**config.mk**
```make
export PLATFORM = asap7
export DESIGN_NAME = vram_arbiter_flat
export DESIGN_NICKNAME = d
export VERILOG_FILES = /design/src/rtl/vga_pkg.sv /design/src/rtl/vram_arbiter_if.sv /design/src/rtl/vram_tag_pipe.sv /design/src/rtl/vram_arbiter.sv /design/src/flat_wrapper.sv
export SDC_FILE = /design/constraint.sdc
export NUM_CORES = 1
export LEC_CHECK = 0
export ABC_AREA = 1
export ABC_CLOCK_PERIOD_IN_PS = 310
export BUFFER_PORTS_ARGS = -buffer_cell BUFx2_ASAP7_75t_R
export CORE_AREA = 1 1 14.5 8
export CORNER = TC
export DETAILED_ROUTE_END_ITERATION = 7
export DIE_AREA = 0 0 15.5 9
export PLACE_DENSITY = 0.72
export SETUP_SLACK_MARGIN = 40.0
export SYNTH_ARGS = -nofsm -noshare
export SYNTH_HDL_FRONTEND = slang
export SYNTH_SLANG_ARGS = --single-unit
export TNS_END_PERCENT = 5
```
**constraint.sdc**
```tcl
# times in ps, capacitances in fF
create_clock -name Fast_Clock -period 310 [get_ports Fast_Clock]
set_input_delay 0 -clock Fast_Clock [delete_from_list [all_inputs] [get_ports Fast_Clock]]
set_output_delay 0 -clock Fast_Clock [all_outputs]
set_load 3 [all_outputs]
```
**src/rtl/vga_pkg.sv**
```systemverilog
// Shared constants and types for the framebuffer path: RAM geometry,
// 640x480 timing, read-tag ownership and the processor-side FSM states.
package vga_pkg;

  localparam int ADDR_W = 19;
  localparam int DATA_W = 8;

  localparam int H_VISIBLE = 640;
  localparam int H_FRONT   = 16;
  localparam int H_SYNC    = 96;
  localparam int H_BACK    = 48;
  localparam int H_TOTAL   = H_VISIBLE + H_FRONT + H_SYNC + H_BACK;
  localparam int V_VISIBLE = 480;
  localparam int V_FRONT   = 10;
  localparam int V_SYNC    = 2;
  localparam int V_BACK    = 33;
  localparam int V_TOTAL   = V_VISIBLE + V_FRONT + V_SYNC + V_BACK;
  localparam int FRAME_WORDS = H_VISIBLE * V_VISIBLE;

  typedef enum logic {OWN_DISP, OWN_CPU} owner_t;

  typedef enum logic [1:0] {IDLE, WR_ACK, RD_WAIT, HOLD} cpu_state_t;

  typedef struct packed {
    logic   valid;
    owner_t owner;
  } tag_t;

endpackage

```
**src/rtl/vram_arbiter_if.sv**
```systemverilog
// Display, processor and RAM signal bundle; slave is the arbiter side,
// master is the surrounding system (VGA pipeline, CPU bus, RAM).
interface vram_arbiter_if #(
  parameter int ADDR_W = vga_pkg::ADDR_W,
  parameter int DATA_W = vga_pkg::DATA_W
);
  logic              Disp_Req;
  logic [ADDR_W-1:0] Disp_Addr;
  logic              Disp_Data_Valid;
  logic [DATA_W-1:0] Disp_Data;
  logic              Disp_Drop;
  logic              Cpu_Req;
  logic              Cpu_We;
  logic [ADDR_W-1:0] Cpu_Addr;
  logic [DATA_W-1:0] Cpu_Wdata;
  logic              Cpu_Ack;
  logic [DATA_W-1:0] Cpu_Rdata;
  logic              Mem_En;
  logic              Mem_We;
  logic [ADDR_W-1:0] Mem_Addr;
  logic [DATA_W-1:0] Mem_Wdata;
  logic [DATA_W-1:0] Mem_Rdata;

  modport slave (
    input  Disp_Req, Disp_Addr, Cpu_Req, Cpu_We, Cpu_Addr, Cpu_Wdata, Mem_Rdata,
    output Disp_Data_Valid, Disp_Data, Disp_Drop, Cpu_Ack, Cpu_Rdata,
           Mem_En, Mem_We, Mem_Addr, Mem_Wdata
  );

  modport master (
    output Disp_Req, Disp_Addr, Cpu_Req, Cpu_We, Cpu_Addr, Cpu_Wdata, Mem_Rdata,
    input  Disp_Data_Valid, Disp_Data, Disp_Drop, Cpu_Ack, Cpu_Rdata,
           Mem_En, Mem_We, Mem_Addr, Mem_Wdata
  );
endinterface

```
**src/rtl/vram_tag_pipe.sv**
```systemverilog
// {valid, owner} shift register tracking reads in flight so each returning
// RAM word can be routed to the requester that issued it.
module vram_tag_pipe
  import vga_pkg::*;
#(
  parameter int DEPTH = 2
) (
  input  logic clk,
  input  logic rst,
  input  tag_t tag_in,
  output tag_t tag_out
);

  tag_t stage [DEPTH];

  always_ff @(posedge clk or posedge rst) begin
    if (rst) begin
      for (int unsigned i = 0; i < DEPTH; i++) stage[i] <= '0;
    end else begin
      stage[0] <= tag_in;
      for (int unsigned i = 1; i < DEPTH; i++) stage[i] <= stage[i-1];
    end
  end

  assign tag_out = stage[DEPTH-1];

endmodule

```
**src/rtl/vram_arbiter.sv**
```systemverilog
// Single-port video RAM arbiter: display reads have priority, the processor
// gets a forced slot after STARVE_LIMIT denied cycles at the cost of one display word.
module vram_arbiter
  import vga_pkg::*;
#(
  parameter int ADDR_W       = vga_pkg::ADDR_W,
  parameter int DATA_W       = vga_pkg::DATA_W,
  parameter int RD_LATENCY   = 1,
  parameter int STARVE_LIMIT = 64
) (
  input logic           Fast_Clock,
  input logic           Reset,
  vram_arbiter_if.slave bus
);

  localparam int CNT_W = $clog2(STARVE_LIMIT + 1);
  localparam logic [CNT_W-1:0] LIMIT = CNT_W'(STARVE_LIMIT);

  cpu_state_t       state, state_nxt;
  logic [CNT_W-1:0] starve_cnt;
  logic             cpu_elig, forced, grant_cpu, grant_disp;
  logic             ack_nxt, rdata_ld;
  tag_t             tag_in, tag_out;

  always_comb begin
    cpu_elig     = bus.Cpu_Req && (state == IDLE);
    forced       = cpu_elig && (starve_cnt == LIMIT);
    grant_cpu    = forced || (cpu_elig && !bus.Disp_Req);
    grant_disp   = bus.Disp_Req && !forced;
    tag_in.valid = grant_disp || (grant_cpu && !bus.Cpu_We);
    tag_in.owner = grant_cpu ? OWN_CPU : OWN_DISP;
  end

  vram_tag_pipe #(.DEPTH(RD_LATENCY + 1)) u_tag_pipe (
    .clk     (Fast_Clock),
    .rst     (Reset),
    .tag_in  (tag_in),
    .tag_out (tag_out)
  );

  // HOLD blocks re-acceptance of a request still high during the Ack cycle.
  always_comb begin
    state_nxt = state;
    ack_nxt   = 1'b0;
    rdata_ld  = 1'b0;
    case (state)
      IDLE:    if (grant_cpu) state_nxt = bus.Cpu_We ? WR_ACK : RD_WAIT;
      WR_ACK:  begin
        ack_nxt   = 1'b1;
        state_nxt = HOLD;
      end
      RD_WAIT: if (tag_out.valid && tag_out.owner == OWN_CPU) begin
        ack_nxt   = 1'b1;
        rdata_ld  = 1'b1;
        state_nxt = HOLD;
      end
      HOLD:    state_nxt = IDLE;
      default: state_nxt = IDLE;
    endcase
  end

  always_ff @(posedge Fast_Clock or posedge Reset) begin
    if (Reset) state <= IDLE;
    else       state <= state_nxt;
  end

  always_ff @(posedge Fast_Clock or posedge Reset) begin
    if (Reset)                              starve_cnt <= '0;
    else if (grant_cpu)                     starve_cnt <= '0;
    else if (cpu_elig && starve_cnt != LIMIT) starve_cnt <= starve_cnt + 1'b1;
  end

  always_ff @(posedge Fast_Clock or posedge Reset) begin
    if (Reset) begin
      bus.Mem_En          <= 1'b0;
      bus.Mem_We          <= 1'b0;
      bus.Mem_Addr        <= '0;
      bus.Mem_Wdata       <= '0;
      bus.Disp_Drop       <= 1'b0;
      bus.Disp_Data_Valid <= 1'b0;
      bus.Disp_Data       <= '0;
      bus.Cpu_Ack         <= 1'b0;
      bus.Cpu_Rdata       <= '0;
    end else begin
      bus.Mem_En    <= grant_cpu || grant_disp;
      bus.Mem_We    <= grant_cpu && bus.Cpu_We;
      bus.Mem_Addr  <= grant_cpu ? bus.Cpu_Addr : (grant_disp ? bus.Disp_Addr : '0);
      bus.Mem_Wdata <= (grant_cpu && bus.Cpu_We) ? bus.Cpu_Wdata : '0;
      bus.Disp_Drop <= forced && bus.Disp_Req;
      bus.Cpu_Ack   <= ack_nxt;
      bus.Disp_Data_Valid <= tag_out.valid && (tag_out.owner == OWN_DISP);
      if (tag_out.valid && tag_out.owner == OWN_DISP) bus.Disp_Data <= bus.Mem_Rdata;
      if (rdata_ld) bus.Cpu_Rdata <= bus.Mem_Rdata;
    end
  end

endmodule

```
**src/flat_wrapper.sv**
```systemverilog
// flat-port wrapper written by rule: the top's interface ports become plain ports
module vram_arbiter_flat import vga_pkg::*;
#(
  parameter int ADDR_W       = vga_pkg::ADDR_W,
  parameter int DATA_W       = vga_pkg::DATA_W,
  parameter int RD_LATENCY   = 1,
  parameter int STARVE_LIMIT = 64
)
  (Fast_Clock, Reset, bus_Disp_Req, bus_Disp_Addr, bus_Cpu_Req, bus_Cpu_We, bus_Cpu_Addr, bus_Cpu_Wdata, bus_Mem_Rdata, bus_Disp_Data_Valid, bus_Disp_Data, bus_Disp_Drop, bus_Cpu_Ack, bus_Cpu_Rdata, bus_Mem_En, bus_Mem_We, bus_Mem_Addr, bus_Mem_Wdata);
  vram_arbiter_if #(.ADDR_W(ADDR_W), .DATA_W(DATA_W)) bus_i ();
  input logic Fast_Clock;
  input logic Reset;
  input wire logic [$bits(bus_i.Disp_Req)-1:0] bus_Disp_Req;
  input wire logic [$bits(bus_i.Disp_Addr)-1:0] bus_Disp_Addr;
  input wire logic [$bits(bus_i.Cpu_Req)-1:0] bus_Cpu_Req;
  input wire logic [$bits(bus_i.Cpu_We)-1:0] bus_Cpu_We;
  input wire logic [$bits(bus_i.Cpu_Addr)-1:0] bus_Cpu_Addr;
  input wire logic [$bits(bus_i.Cpu_Wdata)-1:0] bus_Cpu_Wdata;
  input wire logic [$bits(bus_i.Mem_Rdata)-1:0] bus_Mem_Rdata;
  output wire logic [$bits(bus_i.Disp_Data_Valid)-1:0] bus_Disp_Data_Valid;
  output wire logic [$bits(bus_i.Disp_Data)-1:0] bus_Disp_Data;
  output wire logic [$bits(bus_i.Disp_Drop)-1:0] bus_Disp_Drop;
  output wire logic [$bits(bus_i.Cpu_Ack)-1:0] bus_Cpu_Ack;
  output wire logic [$bits(bus_i.Cpu_Rdata)-1:0] bus_Cpu_Rdata;
  output wire logic [$bits(bus_i.Mem_En)-1:0] bus_Mem_En;
  output wire logic [$bits(bus_i.Mem_We)-1:0] bus_Mem_We;
  output wire logic [$bits(bus_i.Mem_Addr)-1:0] bus_Mem_Addr;
  output wire logic [$bits(bus_i.Mem_Wdata)-1:0] bus_Mem_Wdata;
  assign bus_i.Disp_Req = bus_Disp_Req;
  assign bus_i.Disp_Addr = bus_Disp_Addr;
  assign bus_i.Cpu_Req = bus_Cpu_Req;
  assign bus_i.Cpu_We = bus_Cpu_We;
  assign bus_i.Cpu_Addr = bus_Cpu_Addr;
  assign bus_i.Cpu_Wdata = bus_Cpu_Wdata;
  assign bus_i.Mem_Rdata = bus_Mem_Rdata;
  assign bus_Disp_Data_Valid = bus_i.Disp_Data_Valid;
  assign bus_Disp_Data = bus_i.Disp_Data;
  assign bus_Disp_Drop = bus_i.Disp_Drop;
  assign bus_Cpu_Ack = bus_i.Cpu_Ack;
  assign bus_Cpu_Rdata = bus_i.Cpu_Rdata;
  assign bus_Mem_En = bus_i.Mem_En;
  assign bus_Mem_We = bus_i.Mem_We;
  assign bus_Mem_Addr = bus_i.Mem_Addr;
  assign bus_Mem_Wdata = bus_i.Mem_Wdata;
  vram_arbiter #(.ADDR_W(ADDR_W), .DATA_W(DATA_W), .RD_LATENCY(RD_LATENCY), .STARVE_LIMIT(STARVE_LIMIT)) u_core (.Fast_Clock(Fast_Clock), .Reset(Reset), .bus(bus_i));
endmodule
```
==> flow_summary.json, run 1 <==
{
  "m2_length_um": 361,
  "route.vias.total": 3719,
  "async_flop_share_pct": 100,
  "relSlewSlack_pct": 48.7,
  "yosys_most_used_dff": "DFFASRHQNx1",
  "grt_max_degree": 38,
  "rsz0062_at_grt": "false",
  "ant_nets": 0,
  "slowest_stage": "DFFASRHQNx1",
  "drt_wl_total_mm": 1.04,
  "yosysTopAreaCell": "DFFASRHQNx1",
  "ios": 107,
  "cpLargestDelayFamily": "simple AND/OR/NAND/NOR gates",
  "rows": 25,
  "vias_per_cell": 5.32,
  "max_cap_violations": 0,
  "cts_resized": 0,
  "die_area_um2": 140,
  "ys_ff_latch": 61,
  "slowest_delay_ps": 76,
  "cp.arrival_ps": 308,
  "slew_violations": 0,
  "avgSynthCellArea_um2": 0.144,
  "max_freq_ghz": 3.78,
  "layout_setup_ws_ps": 45.3,
  "clkLatencyLatePin_ps": 61,
  "synth_warnings": 1,
  "wl_m4_um": 112,
  "drive_above_1_share_pct": 52.9,
  "tns_ps": 0,
  "post_drt_wl_per_cell_um": 1.49,
  "r2r_start": "u_core.state[0]$_DFFE_PP0P_",
  "hold_path.class": "input port to register",
  "cts_buffers": 9,
  "outcome": "completed",
  "multi_input_area_um2": 12.5,
  "routabilityCongestion": 0.565,
  "synth_common_cells": "INVx1 (82), DFFASRHQNx1 (61), NAND2x1 (28)",
  "synth_cell_type_count": 23,
  "worstPathCellList": "NAND3x2 -> NOR2x2 -> AOI21x1 -> BUFx3 -> AND3x1",
  "die_y_um": 9,
  "core_um2": 90.8,
  "synth_top_area_share_pct": 57.8,
  "min_period_ps": 265,
  "cts_tree": "done",
  "numClockSinks": 61,
  "timing.final.crit_share_pct": 85.4,
  "worst_slew_pin_slew_ps": 164,
  "clk_pin_slew_ps": 21,
  "drtIter0Drc": 37,
  "dr.pass1.iters": 2,
  "irDropWorstVdd_v": 0.00350,
  "post-synth-top-count-cell": "INVx1",
  "path_max_fanout": 12,
  "floorplan.initialDensity_pct": 44.1,
  "critPathLaunch": "u_core.state[0]$_DFFE_PP0P_",
  "cp.buffers_inverters": 1,
  "num_antenna_cells": 0,
  "pwr_density_cell_mw_per_mm2": 11900,
  "hold_start": "bus_Disp_Req",
  "leakage_nw": 48.8,
  "finish.utilization_pct": 74.6,
  "dp_hpwl_um": 629,
  "track_usage_pct": 8.57,
  "drcViolationCount": 0,
  "area_growth_pct": 69.2,
  "ys_seq_area_share_pct": 57.8,
  "fill_cells": 396,
  "hold_viol_final": 0,
  "register_area_um2": 23.1,
  "portBuffers": 106,
  "setup.worst_path.class": "register to register",
  "final_nets": 703,
  "grt_pass1_wl_mm": 1.51,
  "grt_overflow_total": 0,
  "dieWidth_um": 15.5,
  "clockBufferDepth": 2,
  "cts-root-buf": "BUFx4",
  "h-tree-depth": 3,
  "grt_pass1_vias": 3365,
  "syn-cell-area_um2": 40.0,
  "start_kind": "register",
  "worstSetupEndpointType": "register",
  "dr_wl_m3_um": 514,
  "netlist_instances": 277,
  "ys_top_cells_by_area": "DFFASRHQNx1 (58%), INVx1 (9.0%), OAI21x1 (6.4%)",
  "crit_required_ps": 354,
  "skew_ps": 3.65,
  "dp_worst_setup_slack_ps": 35.7,
  "setup_viol": 0
}
==> power by group <==
part | switching [mW] | internal (mW) | total, mW
Clock | 0.0883 | 0.0931 | 0.181
Sequential | 0.0305 | 0.252 | 0.283
Combinational | 0.178 | 0.165 | 0.344
Total | 0.297 | 0.510 | 0.808
==> cell type report <==
type,instances,area share [%]
clock buffer,12,2.18
clock inverter,4,0.517
inverter,83,5.41
multi-input combinational,124,18.5
sequential,61,34.2
tap,50,2.15
tie,61,3.94
timing repair buffer,304,33.1
==> cell usage in the layout (no fill, tap or decap), types with 4 or more instances in the layout <==
master,netlist,layout
BUFx2,5,290
INVx1,82,81
DFFASRHQNx1,61,61
TIEHIx1,1,61
NAND2x1,28,28
OAI21x1,22,22
AO21x1,19,19
AND2x2,17,17
NOR2x1,16,16
BUFx3,2,13
BUFx4,0,9
AOI21x1,4,4
AND3x1,4,4
==> worst register-to-register path, delay by kind of cell (launching register included) <==
| family | cells | stage delay (ps) |
|---|---|---|
| compound gates | 1 | 33 |
| flops | 1 | 76 |
| buf+inv | 1 | 44 |
| simple gates | 3 | 93 |
==> flip-flops by register name (all words and copies together) (netlist names), 2 cells and up <==
register,flops
u_core.bus.Cpu_Rdata,8
u_core.bus.Disp_Data,8
u_core.bus.Mem_Addr,19
u_core.bus.Mem_Wdata,8
u_core.starve_cnt,7
u_core.state,2
u_core.u_tag_pipe.stage,2
u_core.u_tag_pipe.tag_out,2
==> metal layers <==
layer  up-vias  track usage (%)  part of all wire, %
M7           -                0                    0
M6           0                0                    0
M5           0             4.32                  5.0
M4          65             3.96                   11
M3         256             16.0                   49
M2        1918             18.1                   35
M1        1480                -                    -
==> stage by stage <==
stage	hold WS (ps)	total power, mW	std cells	area (um2)
after floorplan	2.52	0.490	337	42.6
after global placement	22.1	0.562	493	51.9
after detailed placement	22.5	0.566	493	51.9
after CTS	-44.3	0.781	614	61.4
after global routing	0.737	0.838	699	67.7
final	1.33	0.808	699	67.7
==> cell families after synthesis <==
logic type,synth area share (%)
buffers and inverters,10.8
AO/OA/AOI/OAI,12.9
flip-flops,57.8
other,0.109
AND/OR/NAND/NOR,18.0
XOR/XNOR,0.401
==> timing repair <==
item,in CTS,in global routing
setup buffers,2,4
hold endpoints to repair,89,73
hold buffers,103,81
pin swaps,1,0
endpoints found under the setup margin,2,2
==> worst paths after layout <==
kind / end / slack [ps] / cells after the start
min: u_core.bus.Mem_En$_DFF_PP0_ / 1 / 5
max reg2reg: u_core.starve_cnt[2]$_DFFE_PP0P_ / 45 / 5
max: u_core.starve_cnt[2]$_DFFE_PP0P_ / 45 / 5
min reg2reg: u_core.u_tag_pipe.tag_out[1]$_DFF_PP0_ / 42 / 1
min in group asynchronous: u_core.bus.Mem_Addr[1]$_DFF_PP0_ / 9 / 4
max in group asynchronous: u_core.bus.Cpu_Rdata[1]$_DFFE_PP0P_ / 202 / 5
(Power assumes the default switching activity.)
==> inputs of run 2 (changes only) <==
--- a/config.mk
+++ b/config.mk
@@ -5,14 +5,13 @@
 export SDC_FILE = /design/constraint.sdc
 export NUM_CORES = 1
 export LEC_CHECK = 0
-export ABC_AREA = 1
 export ABC_CLOCK_PERIOD_IN_PS = 310
 export BUFFER_PORTS_ARGS = -buffer_cell BUFx2_ASAP7_75t_R
-export CORE_AREA = 1 1 14.5 8
+export CORE_AREA = 1 1 14.1 7.8
 export CORNER = TC
 export DETAILED_ROUTE_END_ITERATION = 7
-export DIE_AREA = 0 0 15.5 9
-export PLACE_DENSITY = 0.72
+export DIE_AREA = 0 0 15.1 8.8
+export PLACE_DENSITY = 0.73
 export SETUP_SLACK_MARGIN = 40.0
 export SYNTH_ARGS = -nofsm -noshare
 export SYNTH_HDL_FRONTEND = slang
==> flow_summary.json, run 2 <==
{
  "outcome": "complete, but fails checks",
  "violations": "negative hold slack",
  "post_drt_wl_per_cell_um": 1.71,
  "min_period_ps": 267,
  "setup_viol": 0,
  "syn-cell-area_um2": 37.7,
  "dieWidth_um": 15.1,
  "die_area_um2": 133,
  "clkLatencyLatePin_ps": 61,
  "drtIter0Drc": 52,
  "relSlewSlack_pct": 18.2,
  "setup.worst_path.class": "register to register",
  "grt_max_degree": 62,
  "skew_ps": 3.82,
  "dr_wl_m3_um": 588,
  "routabilityCongestion": 0.541,
  "top_register": "u_core.bus.Mem_Addr",
  "drcViolationCount": 0,
  "dp_hpwl_um": 577,
  "max_cap_violations": 0,
  "layout_setup_ws_ps": 43.1,
  "wl_m4_um": 110,
  "ios": 107,
  "route.vias.total": 3704,
  "ys_top_cells_by_area": "DFFASRHQNx1 (61%), INVx1 (6.7%), AO32x1 (5.9%)",
  "synth_warnings": 1,
  "hold_slack_ps": -0.234,
  "ys_ff_latch": 61,
  "register_area_um2": 23.1,
  "hold_path.class": "input port to asynchronous set/reset pin",
  "drive_above_1_share_pct": 59.0,
  "synth_top_area_share_pct": 61.3,
  "area_growth_pct": 68.8,
  "synth_common_cells": "DFFASRHQNx1 (61), INVx1 (58), AO32x1 (19)",
  "largest_reg_flops": 19,
  "vias_per_cell": 5.81,
  "final_nets": 644,
  "clockBufferDepth": 2,
  "hold_viol_final": 1,
  "clk_pin_slew_ps": 20,
  "pwr_density_cell_mw_per_mm2": 12200,
  "num_antenna_cells": 0,
  "worstSetupEndpointType": "register",
  "timing.final.crit_share_pct": 86.1,
  "worst_slew_pin_slew_ps": 262,
  "multi_input_area_um2": 10.8,
  "fin_cells": 638,
  "floorplan.initialDensity_pct": 44.6,
  "cts_tree": "done",
  "tns_ps": 0,
  "track_usage_pct": 8.32,
  "ys_seq_area_share_pct": 61.3,
  "path_max_fanout": 25,
  "yosys_most_used_dff": "DFFASRHQNx1",
  "post-synth-top-count-cell": "DFFASRHQNx1",
  "die_y_um": 8.80,
  "crit_required_ps": 365,
  "rows": 24,
  "dr.pass1.iters": 4,
  "max_freq_ghz": 3.75,
  "slew_violations": 0,
  "fill_cells": 374,
  "grt_pass1_vias": 3262,
  "leakage_nw": 45.3,
  "finish.utilization_pct": 75.2,
  "ant_nets": 0,
  "final_common_cell": "BUFx2",
  "start_kind": "register",
  "portBuffers": 106,
  "core_um2": 84.7,
  "numClockSinks": 61,
  "cts-root-buf": "BUFx4",
  "yosysTopAreaCell": "DFFASRHQNx1",
  "irDropWorstVdd_v": 0.00350,
  "dp.cells": 442,
  "grt_overflow_total": 0,
  "layout_common_cells": "BUFx2 (285), DFFASRHQNx1 (61), TIEHIx1 (61), INVx1 (57), AO32x1 (19)",
  "netlist_instances": 235,
  "h-tree-depth": 3,
  "cts_buffers": 9,
  "drt_wl_total_mm": 1.09,
  "rsz0062_at_grt": "false",
  "synth_cell_type_count": 27,
  "avgSynthCellArea_um2": 0.161,
  "grt_pass1_wl_mm": 1.41,
  "cp.arrival_ps": 321,
  "dp_worst_setup_slack_ps": 46.0,
  "cts_resized": 0,
  "m2_length_um": 303,
  "async_flop_share_pct": 100
}
==> run 2: cell count changes in the layout (fill, tap and decap cells not counted), moves of 5 or more <==
| cell | delta |
|---|---|
| AO21x1 | -8 |
| BUFx3 | -7 |
| NOR2x1 | -11 |
| XNOR2x2 | +5 |
| OA21x2 | +17 |
| BUFx2 | -5 |
| NAND2x1 | -16 |
| AO32x1 | +19 |
| OAI21x1 | -20 |
| INVx1 | -24 |
==> run 2: critical path: stages (launching register included) <==
cell,delay (ps)
DFFASRHQNx1,75
AND3x4,51
AND4x2,49
NOR2x2,34
AO32x1,45
==> run 2: stage by stage <==
stage	power [mW]	instance area (um2)
after floorplan	0.487	40.4
after global placement	0.548	48.8
after detailed placement	0.552	48.8
after CTS	0.750	57.9
after global routing	0.803	63.7
final	0.778	63.7
==> run 2: cell type report <==
| type | instances | share of cell area (%) |
|---|---|---|
| multi-input combinational | 102 | 16.9 |
| inverter | 59 | 4.10 |
| clock inverter | 3 | 0.343 |
| clock buffer | 13 | 2.38 |
| timing repair buffer | 291 | 33.6 |
| tap | 48 | 2.20 |
| tie | 61 | 4.19 |
| sequential | 61 | 36.3 |
==> run 2: power by group <==
group          internal, mW  leakage, nW  switching (mW)
logic                 0.159         33.2           0.156
registers             0.255         10.1          0.0338
clock network        0.0910         2.09          0.0833
==> run 2: routing by layer <==
layer	global-route usage (%)	share of wire, %
M7	0	0
M6	0	0
M5	4.55	8.2
M4	4.27	10
M3	17.3	54
M2	14.7	28
==> run 2: logic make-up (layout without fill, tap and decap cells) <==
group	Yosys count	after routing	synth area share, %
buffers and inverters	71	366	10.0
AO/OA/AOI/OAI	52	52	15.0
flip-flops	61	61	61.3
XOR/XNOR	5	5	2.12
AND/OR/NAND/NOR	45	45	11.4
other	1	61	0.116
==> run 2: final timing paths <==
path	start	to	slack, ps	cells past startpoint
setup / recovery	u_core.state[1]$_DFFE_PP0P_	u_core.bus.Mem_Addr[0]$_DFF_PP0_	43	4
hold / removal	Reset	u_core.u_tag_pipe.tag_out[1]$_DFF_PP0_	-0.2	2
setup reg to reg	u_core.state[1]$_DFFE_PP0P_	u_core.bus.Mem_Addr[0]$_DFF_PP0_	43	4
hold reg to reg	u_core.u_tag_pipe.stage[3]$_DFF_PP0_	u_core.u_tag_pipe.tag_out[1]$_DFF_PP0_	47	1
max in group asynchronous	Reset	u_core.bus.Mem_Addr[0]$_DFF_PP0_	258	2
min in group Fast_Clock	bus_Disp_Req	u_core.bus.Mem_En$_DFF_PP0_	5	5
==> run 2: repair_timing <==
item | CTS | global route
hold buffers | 101 | 77
endpoints found under the hold margin | 49 | 20
endpoints found under the setup margin | 0 | 19
setup buffers | 0 | 2
==> inputs of run 3 (changes only) <==
--- a/config.mk
+++ b/config.mk
@@ -7,13 +7,17 @@
 export LEC_CHECK = 0
 export ABC_CLOCK_PERIOD_IN_PS = 310
 export BUFFER_PORTS_ARGS = -buffer_cell BUFx2_ASAP7_75t_R
-export CORE_AREA = 1 1 14.1 7.8
+export CORE_AREA = 1 1 14.2 7.9
 export CORNER = TC
 export DETAILED_ROUTE_END_ITERATION = 7
-export DIE_AREA = 0 0 15.1 8.8
-export PLACE_DENSITY = 0.73
+export DIE_AREA = 0 0 15.2 8.9
+export GPL_TIMING_DRIVEN = 0
+export HOLD_SLACK_MARGIN = 5.0
+export PLACE_DENSITY = 0.72
 export SETUP_SLACK_MARGIN = 40.0
 export SYNTH_ARGS = -nofsm -noshare
 export SYNTH_HDL_FRONTEND = slang
+export SYNTH_HIERARCHICAL = 1
+export SYNTH_MINIMUM_KEEP_SIZE = 0
 export SYNTH_SLANG_ARGS = --single-unit
 export TNS_END_PERCENT = 5
==> flow_summary.json, run 3 <==
{
  "clkLatencyLatePin_ps": 61,
  "dp_hpwl_um": 630,
  "netlist_instances": 241,
  "start_kind": "register",
  "leakage_nw": 50.7,
  "path_max_fanout": 5,
  "yosysTopAreaCell": "DFFASRHQNx1",
  "pwr_density_cell_mw_per_mm2": 11600,
  "area_growth_pct": 73.5,
  "worst_slew_pin_slew_ps": 123,
  "slew_violations": 0,
  "drive_above_1_share_pct": 64.4,
  "die_area_um2": 135,
  "yosys_most_used_dff": "DFFASRHQNx1",
  "drt_wl_total_mm": 1.12,
  "cts_tree": "done",
  "fill_cells": 411,
  "fin_cells": 663,
  "rsz0062_at_grt": "false",
  "cp.arrival_ps": 317,
  "floorplan.initialDensity_pct": 43.1,
  "skew_ps": 3.44,
  "ys_seq_area_share_pct": 60.5,
  "synth_top_area_share_pct": 60.5,
  "final_common_cell": "BUFx2",
  "outcome": "completed",
  "num_antenna_cells": 0,
  "irDropWorstVdd_v": 0.00368,
  "timing.final.crit_share_pct": 84.4,
  "grt_overflow_total": 0,
  "worstSetupEndpointType": "register",
  "syn-cell-area_um2": 38.2,
  "synth_common_cells": "DFFASRHQNx1 (61), INVx1 (58), OA21x2 (20)",
  "hold_path.class": "input port to register",
  "hold_viol_final": 0,
  "ios": 107,
  "worstPathCellList": "AND3x1 -> AND4x2 -> OA21x2 -> BUFx4 -> BUFx3 -> NOR2x1",
  "post_drt_wl_per_cell_um": 1.68,
  "routabilityCongestion": 0.553,
  "slowest_delay_ps": 76,
  "core_um2": 88.6,
  "grt_pass1_vias": 3164,
  "cp.buffers_inverters": 2,
  "crit_required_ps": 365,
  "cts-root-buf": "BUFx4",
  "max_freq_ghz": 3.82,
  "portBuffers": 105,
  "setup_viol": 0,
  "setup.worst_path.class": "register to register",
  "post-synth-top-count-cell": "DFFASRHQNx1",
  "final_nets": 668,
  "dr.pass1.iters": 4,
  "min_period_ps": 262,
  "cpLargestDelayFamily": "simple AND/OR/NAND/NOR gates",
  "grt_max_degree": 32,
  "layout_common_cells": "BUFx2 (296), DFFASRHQNx1 (61), TIEHIx1 (61), INVx1 (57), OA21x2 (21)",
  "relSlewSlack_pct": 61.5,
  "clockBufferDepth": 2,
  "vias_per_cell": 5.79,
  "top_register": "u_core/bus.Mem_Addr",
  "rows": 25,
  "numClockSinks": 61,
  "largest_reg_flops": 19,
  "slowest_stage": "DFFASRHQNx1",
  "avgSynthCellArea_um2": 0.159,
  "dieWidth_um": 15.2,
  "clk_pin_slew_ps": 21,
  "drtIter0Drc": 86,
  "ys_top_cells_by_area": "DFFASRHQNx1 (61%), INVx1 (6.6%), AO32x2 (5.5%)",
  "track_usage_pct": 8.79,
  "die_y_um": 8.90,
  "grt_pass1_wl_mm": 1.49,
  "tns_ps": 0,
  "drcViolationCount": 0,
  "finish.utilization_pct": 74.9,
  "cts_buffers": 9,
  "ys_ff_latch": 61,
  "dp.cells": 456,
  "synth_warnings": 34,
  "ant_nets": 0,
  "max_cap_violations": 0,
  "synth_cell_type_count": 30,
  "h-tree-depth": 3,
  "route.vias.total": 3838,
  "async_flop_share_pct": 100
}
[run 3: cell count changes in the layout (fill, tap and decap cells not counted), sizes merged, moves of 4 or more]
cell	delta
OR2	+9
NAND2	-6
OA21	+4
BUF	+20
AND3	+8
AND2	-11
[run 3: area by class of cell]
type	count	area [um2]	area share, %
sequential	61	23.1	34.9
timing repair buffer	297	22.2	33.4
multi-input combinational	102	10.8	16.3
inverter	63	2.92	4.40
tie	61	2.67	4.02
clock buffer	13	1.60	2.42
tap	50	1.46	2.20
buffer	14	1.39	2.09
clock inverter	2	0.160	0.242
[run 3: timing repair]
item | CTS | global route
gates resized for setup | 0 | 5
endpoints found under the hold margin | 83 | 24
setup endpoints to repair | 24 | 27
setup buffers | 1 | 6
pin swaps | 0 | 3
cloned | 0 | 4
hold buffers | 101 | 80
[run 3: worst paths after layout]
path	start	end	slack [ps]	cells after the start
max	u_core/starve_cnt[2]$_DFFE_PP0P_	u_core/starve_cnt[4]$_DFFE_PP0P_	48	6
max in group asynchronous	Reset	u_core/bus.Mem_Addr[6]$_DFF_PP0_	185	7
min	bus_Cpu_Wdata[5]	u_core/bus.Mem_Wdata[5]$_DFF_PP0_	6	5
min in group asynchronous	Reset	u_core/u_tag_pipe/tag_out[0]$_DFF_PP0_	24	7
max reg2reg	u_core/starve_cnt[2]$_DFFE_PP0P_	u_core/starve_cnt[4]$_DFFE_PP0P_	48	6
min reg2reg	u_core/u_tag_pipe/stage[2]$_DFF_PP0_	u_core/u_tag_pipe/tag_out[0]$_DFF_PP0_	48	1
[run 3: stage by stage]
stage          hold WS (ps)  setup WS (ps)  total power [mW]  instance area [um2]
6_report               6.04           48.3             0.771                 66.3
5_1_grt                4.48           42.7             0.794                 66.3
4_1_cts               -37.3           40.1             0.738                 59.5
3_5_place_dp           6.80           35.2             0.530                 50.2
3_3_place_gp           5.73           36.7             0.526                 49.9
2_1_floorplan         -17.2           52.6             0.457                 40.8
[run 3: power by group]
group	leakage, nW	switching (mW)	internal [mW]
clock network	2.24	0.0828	0.0982
logic	38.4	0.154	0.164
registers	10.0	0.0205	0.252
[run 3: cell families (layout without fill, tap and decap cells)]
logic type	after synthesis	count (layout)	synth area share, %
simple gates	43	43	10.8
buf+inv	77	389	11.2
compound gates	55	56	16.0
xor+xnor	3	3	1.26
flops	61	61	60.5
other cells	2	61	0.229
[run 3: tightest hold or removal path: cells and delay by family]
family | cells | cell delay (ps)
and+or+nand+nor | 1 | 16
buffers and inverters | 4 | 66
[run 3: metal layers]
| layer | wire, um | global-route usage (%) |
|---|---|---|
| M6 | 0 | 0 |
| M4 | 206 | 6.75 |
| M7 | 0 | 0 |
| M3 | 509 | 15.2 |
| M5 | 40 | 2.48 |
| M2 | 360 | 19.1 |
